**src/rtl/upcounter_ctrl.sv**
```systemverilog
// upcounter_ctrl: start/stop/pause controlled up-counter with one-shot and
// periodic modes. Terminal count and mode are captured when a run starts.
module upcounter_ctrl #(
    parameter int unsigned WIDTH = 4
) (
    input  logic             clock,
    input  logic             reset,
    input  logic             start,
    input  logic             stop,
    input  logic             pause,
    input  logic             mode,
    input  logic [WIDTH-1:0] limit,
    output logic [WIDTH-1:0] count,
    output logic             busy,
    output logic             done,
    output logic             wrap
);

    typedef enum logic [1:0] {
        S_IDLE,
        S_RUN,
        S_HOLD,
        S_DONE
    } state_t;

    localparam logic [WIDTH-1:0] ONE = {{(WIDTH-1){1'b0}}, 1'b1};

    state_t           r_state;
    state_t           w_state_nxt;
    logic [WIDTH-1:0] r_count;
    logic [WIDTH-1:0] w_count_nxt;
    logic [WIDTH-1:0] r_limit_q;
    logic [WIDTH-1:0] w_limit_nxt;
    logic             r_mode_q;
    logic             w_mode_nxt;
    logic             r_busy;
    logic             w_busy_nxt;
    logic             r_wrap;
    logic             w_wrap_nxt;

    // State and registered outputs; reset dominates every other input.
    always_ff @(posedge clock) begin
        if (reset) begin
            r_state   <= S_IDLE;
            r_count   <= '0;
            r_limit_q <= '0;
            r_mode_q  <= 1'b0;
            r_busy    <= 1'b0;
            r_wrap    <= 1'b0;
        end else begin
            r_state   <= w_state_nxt;
            r_count   <= w_count_nxt;
            r_limit_q <= w_limit_nxt;
            r_mode_q  <= w_mode_nxt;
            r_busy    <= w_busy_nxt;
            r_wrap    <= w_wrap_nxt;
        end
    end

    // Next-state and next-output decode: stop > pause > count/terminal.
    always_comb begin
        w_state_nxt = r_state;
        w_count_nxt = r_count;
        w_limit_nxt = r_limit_q;
        w_mode_nxt  = r_mode_q;
        w_wrap_nxt  = 1'b0;

        unique case (r_state)
            S_IDLE: begin
                w_count_nxt = '0;
                if (start && !stop) begin
                    w_state_nxt = S_RUN;
                    w_limit_nxt = limit;
                    w_mode_nxt  = mode;
                end
            end
            S_RUN: begin
                if (stop) begin
                    w_state_nxt = S_IDLE;
                    w_count_nxt = '0;
                end else if (pause) begin
                    w_state_nxt = S_HOLD;
                end else if (r_count != r_limit_q) begin
                    w_count_nxt = r_count + ONE;
                end else if (r_mode_q) begin
                    w_count_nxt = '0;
                    w_wrap_nxt  = 1'b1;
                end else begin
                    w_state_nxt = S_DONE;
                end
            end
            S_HOLD: begin
                if (stop) begin
                    w_state_nxt = S_IDLE;
                    w_count_nxt = '0;
                end else if (!pause) begin
                    w_state_nxt = S_RUN;
                end
            end
            S_DONE: begin
                w_state_nxt = S_IDLE;
                w_count_nxt = '0;
            end
            default: begin
                w_state_nxt = S_IDLE;
                w_count_nxt = '0;
            end
        endcase

        w_busy_nxt = (w_state_nxt == S_RUN) || (w_state_nxt == S_HOLD);
    end

    assign count = r_count;
    assign busy  = r_busy;
    assign wrap  = r_wrap;
    assign done  = (r_state == S_DONE);

endmodule
```
**config.mk**
```make
export PLATFORM = ihp-sg13g2
export DESIGN_NAME = upcounter_ctrl
export DESIGN_NICKNAME = d
export VERILOG_FILES = /design/src/rtl/upcounter_ctrl.sv
export SDC_FILE = /design/constraint.sdc
export NUM_CORES = 1
export LEC_CHECK = 0
export ABC_AREA = 1
export BUFFER_PORTS_ARGS = -buffer_cell sg13g2_buf_4
export CAP_MARGIN = 20
export CORE_AREA = 20 20 83 86
export CTS_BUF_LIST = sg13g2_buf_16
export DETAILED_ROUTE_END_ITERATION = 16
export DIE_AREA = 0 0 103 106
export SLEW_MARGIN = 20
export SYNTH_ARGS = -nofsm -noshare
export SYNTH_HDL_FRONTEND = slang
export SYNTH_SLANG_ARGS = --single-unit
```
**constraint.sdc**
```tcl
create_clock -name clock -period 0.8 [get_ports clock]
set_input_delay 0.08 -clock clock [delete_from_list [all_inputs] [get_ports clock]]
set_output_delay 0.08 -clock clock [all_outputs]
set_load 0.05 [all_outputs]
```
Yosys cells after proc, flatten, opt, wreduce, memory -nomap -nowiden:

Index checks and enable logic that the tools add are counted.

* bits in read-only memories: 0
* memories: 0
* input bits: 10
* register bits: 13
* bits in writable memories: 0
* word-level logic and storage cells: 40
* latch bits: 0

* bitwise operators: 1
* $add $sub $neg: 1
* divide/modulo/power cells: 0
* muxes and demuxes: 15
* reduce and logical (&&, ||, !) cells: 8
* eq/ne operators: 9
* shift operators: 0
* order comparisons: 0
* multipliers: 0

Operator list (number)
* $mux 4: 5
* $mux 2: 7
* $pmux 4 s3: 1
* $pmux 2 s4: 1
* $eq 2x2->1 const B: 3
* $reduce_or 5->1: 1
* $add 4x1->4 const B: 1
* $eq 2x1->1 const B: 2
* $ne 4x4->1: 1
* $ne 4x4->1 const B: 1
* $ne 3x3->1 const B: 1
* $reduce_and 3->1: 1
* $logic_not 2->1: 1
* $ne 2x2->1 const B: 1
* $reduce_and 2->1: 1
* $reduce_or 2->1: 1
* $logic_and 1x1->1: 1
* $logic_not 1->1: 1
* $logic_or 1x1->1: 1
* $mux 1: 1
* $not 1->1: 1

Longest topological paths before layout:

* depth in word-level cells: 7
* mapped depth: 9

Least setup slack after synthesis:

No wires, ideal clock.

* kind: reg-to-reg
* start: register r_count[0], in the netlist count[0]
* end: register r_count[0], in the netlist count[0]
* library setup time: 0.123 ns
* cell stages (with the launch flop): 8
* arrival time: 0.909 ns
* slack: -0.232 ns
* buffers on the path: 0
* cell sequence: dfrbpq_1 > xnor2_1 > nand2_2 > nor2_2 > nand2_2 > nand3_1 > nand2_1 > a21oi_1

* longest elaborated chain between the ends: 5
* elaborated cells on any way between the ends: 8
* classes of those cells: 1 x add/sub; 2 x eq/ne; 4 x mux; 1 x reduce/logical

Ends and longest elaborated chain
* start: declaration: RTL line 30 `logic [WIDTH-1:0] r_count;`
* start signal: assignment: RTL line 52 `r_count <= w_count_nxt;`
* $add 4x1->4 or $ne 4x4->1 (tied branches): RTL line 84, 83
* $mux 4: RTL line 83 `end else if (r_count != r_limit_q) begin`
* $mux 4: RTL line 81 `end else if (pause) begin`
* $mux 4: RTL line 78 `if (stop) begin`
* $pmux 4 s3: RTL line 68 `unique case (r_state)`

Several ways; a longest one is shown, not always the timed one. The select of a mux whose other input is x is not followed.
A chain may end at the register's enable or synchronous reset.

Worst setup path in the final report:

* start: register r_state[0]
* end: register r_count[0], in the netlist count[0]

* longest elaborated chain between the ends: 3
* elaborated cells on any way between the ends: 10
* classes of those cells: 6 x eq/ne; 1 x mux; 3 x reduce/logical

Ends and longest elaborated chain
* start: declaration: RTL line 28 `state_t r_state;`
* start signal: assignment: RTL line 51 `r_state <= w_state_nxt;`
* $eq 2x1->1, or another cell as far along: RTL line 68
* $ne 4x4->1 (no source line), or another cell as far along
* $reduce_and 3->1 (no source line) or $pmux 4 s3 (tied branches)

Several ways; a longest one is shown, not always the timed one.

==> results by group <==
STA
  • Clock skew: 0.000404 ns
  • Fmax: 1130 MHz
  • Final worst setup slack: -0.0830 ns
  • RSZ-0062 raised after global routing: yes
  • Final setup TNS: -0.561 ns
  • Slew Viols, Final: 0
  • Tmin final: 0.883 ns
  • Final period utilization: 110%
  • Final Hold Vio Count: 0
  • Worst slew margin: 93.6%
  • Max-fanout violation count: 0
  • Setup Viol. Count Final: 11
  • Final hold slack: 0.115 ns
  • Least-Margin Pin Slew: 0.162 ns

Final layout
  • Final cell count without fillers: 142
  • Filler cell count: 221
  • Diode count: 0
  • Seq. cell area: 650 sq um
  • Share of cells above drive strength 1: 33.8%
  • Area of the multi-input gates: 593 sq um
  • Synth-to-layout area growth: 53.8%
  • Layout net count: 153

Worst setup path
  • Startpoint types: flop
  • Cells along the critical path: inv_4 > nor3_2 > inv_1 > nand2_2 > nand2_2 > nand3_1 > nand2_1 > a21oi_1
  • Crit path top cell by count: nand2_2
  • CP Max Fanout: 4
  • Critical Path AT: 0.88 ns
  • Reg2reg path depth: 8
  • Worst Setup SP: r_state[0]$_SDFF_PP0_
  • Crit Path Category: reg -> reg
  • Worst path slowest cell: dfrbpq_2
  • Worst reg2reg startpoint: r_state[0]$_SDFF_PP0_
  • Reg-to-Reg End: count[0]$_SDFFE_PP0P_
  • Data required, critical path: 0.80 ns
  • CP max stage delay: 0.19 ns
  • Flop2flop setup slack: -0.08 ns
  • Critical Path End Type: flop

Clock tree
  • Root buffer cell: buf_16
  • Worst-path clk slew: 0.02 ns
  • CTS buffer count: 3
  • Clock sinks: 13
  • CTS tree: built
  • H-tree depth: 1
  • Clock tree buffer depth: 2
  • Clk Latency, worst-skew pair: 0.12 ns

Place
  • HPWL Detailed: 1.94 mm
  • Placed Instances: 138
  • RePlAce Congestion: 0.478
  • Port Buffers: 16
  • Pre-CTS setup slack: -0.0849 ns

Power and ir drop
  • Switching Share: 15.5%
  • Power Density: 908 nW/um^2
  • NetSw: 0.283 mW
  • Seq pwr share: 50.6%
  • Clock Power Share: 40.2%
  • Leakage dissipation: 123 nW
  • Power, Total: 1.83 mW
  • Internal power: 1.55 mW
  • Maximum vdd drop: 0.00937 V
  • Part of the power in combinational logic: 9.2%

Die
  • CORE AREA: 3770 sq um
  • # IOs: 17
  • DIE AREA: 10,900 sq um
  • Die Height: 106 um
  • Tap cells: 0
  • Starting Density: 34.7%
  • Die span in x: 103 um
  • Num rows: 16

GRT
  • Vias in the first global route: 706
  • Largest net degree at the start of global routing: 8
  • Overflow after GRT: 0
  • Initial antenna violation count: 0
  • Tot GR Track Use: 3.61%
  • First-pass GRT wire length: 4.23 mm

Yosys
  • Count leader, synth: inv_1
  • Post-synth top area share: 48.7%
  • Cell area after synthesis: 1310 sq um
  • Unique cell type count in the Yosys netlist: 19
  • Fraction of the mapped netlist area in simple logic gates: 23.2%
  • Syn Inst Count: 89
  • Yosys warns: 1
  • Synth top area cells: dfrbpq_1, a21oi_1, inv_1, nand2_1, xnor2_1
  • Compound-Gate Fraction of Synth Area: 11.8%
  • Dominant synthesized flop cell: dfrbpq_1
  • Seq/Total Area, Yosys: 48.7%
  • Cell type with the largest total area after synthesis: dfrbpq_1
  • Synth Area per Inst: 14.7 sq um
  • Largest family of logic cells by synthesized area: simple AND/OR/NAND/NOR gates
  • XOR/XNOR share of the synthesized area: 7.77%
  • Top cells by count, synth: inv_1, dfrbpq_1, nand2_1
  • Seq cells post-synth: 13
  • Fraction of synthesized area in multiplexers: 0%

Detailed routing
  • Routed Antenna Nets: 0
  • Wire length per cell: 17.4 um
  • Vias/cell: 4.57
  • Routed Metal2 length: 1.43 mm
  • Final WL: 2.46 mm
  • Via count: 649
  • Pre-Repair DR Iteration Count: 4
  • 1st-iter DRT viols: 24
  • Metal4 Wirelength: 60 um
  • WL Metal3: 969 um
  • Drc violations: 0

Min path
  • Origin of the worst min-delay path: reset
  • Hold Path Depth: 2
  • Hold EP: r_state[1]$_SDFF_PP0_
  • Worst hold path class: in -> reg

Run status
  • Status: finished, violations left
  • Failing checks: setup timing

Run
  • Number of max-cap violations: 0
-- metrics by stage --
stage	utilization [%]	area, sq um
final	53.3	2010
after global routing	53.3	2010
after CTS	52.8	1990
after detailed placement	47.9	1810
after global placement	47.9	1810
after floorplan	-	1410
-- cells by family (layout without fill, tap and decap cells) --
family | Yosys count | after routing
DFF | 13 | 13
buffers and inverters | 18 | 59
and+or+nand+nor | 33 | 33
AOI/OAI and AO/OA | 17 | 17
other | 1 | 13
xor gates and xnor gates | 7 | 7
-- placed cells by master (no fill, tap or decap), types with 5 or more instances in the layout --
cell,count
buf_1,18
buf_4,17
inv_1,16
tiehi,13
nand2_1,10
nand2_2,7
dfrbpq_2,7
o21ai_1,6
xnor2_1,6
a21oi_1,6
dfrbpq_1,6
a21oi_2,5
nor2_1,5
-- critical path: cells and delay by family (launching register included) --
kind | cells | cell delay (ns)
simple gates | 5 | 0.39
buf+inv | 2 | 0.11
flops | 1 | 0.19
compound gates | 1 | 0.07
-- worst max path at each step --
stage	end	slack, ns
after floorplan	count[0]$_SDFFE_PP0P_	-0.1
after global placement	count[3]$_SDFFE_PP0P_	-0.08
after detailed placement	count[3]$_SDFFE_PP0P_	-0.08
after CTS	count[1]$_SDFFE_PP0P_	-0.08
after global routing	count[3]$_SDFFE_PP0P_	-0.16
final	count[0]$_SDFFE_PP0P_	-0.08
-- repair_timing --
action                                  4_1_cts  5_1_grt
pin swaps                                     2        6
setup buffers                                 0        1
resized for setup                             9        4
hold buffers                                  0        0
endpoints found under the setup margin       11       13
cloned                                        0        0
-- per-layer routing --
metal,vias up,GRT usage [%],share of wire (%)
Metal5,-,0,0
Metal4,0,0,2.4
Metal3,8,5.13,39
Metal2,260,10.1,58
Metal1,381,-,-
-- power by group through the flow --
stage | sequential [mW] | clock, mW | combinational [mW]
6_report | 0.926 | 0.734 | 0.168
3_3_place_gp | 0.929 | 0 | 0.146
3_5_place_dp | 0.929 | 0 | 0.150
4_1_cts | 0.924 | 0.750 | 0.161
5_1_grt | 0.928 | 0.770 | 0.187
2_1_floorplan | 0.935 | 0 | 0.0730
-- cell type report --
class                           instances  area share, %
Inverter                               17           4.96
Sequential cell                        13           32.3
Clock buffer                            3           6.76
Timing Repair Buffer                   38           21.6
Tie cell                               13           4.69
Clock inverter                          1          0.271
Multi-Input combinational cell         57           29.5
-- sequential cells by signal (all words and copies together), names as in the netlist --
register	cells
count	4
r_limit_q	4
r_state	2
busy	1
r_mode_q	1
wrap	1
Note: power is estimated with default switching activity, not from simulation.
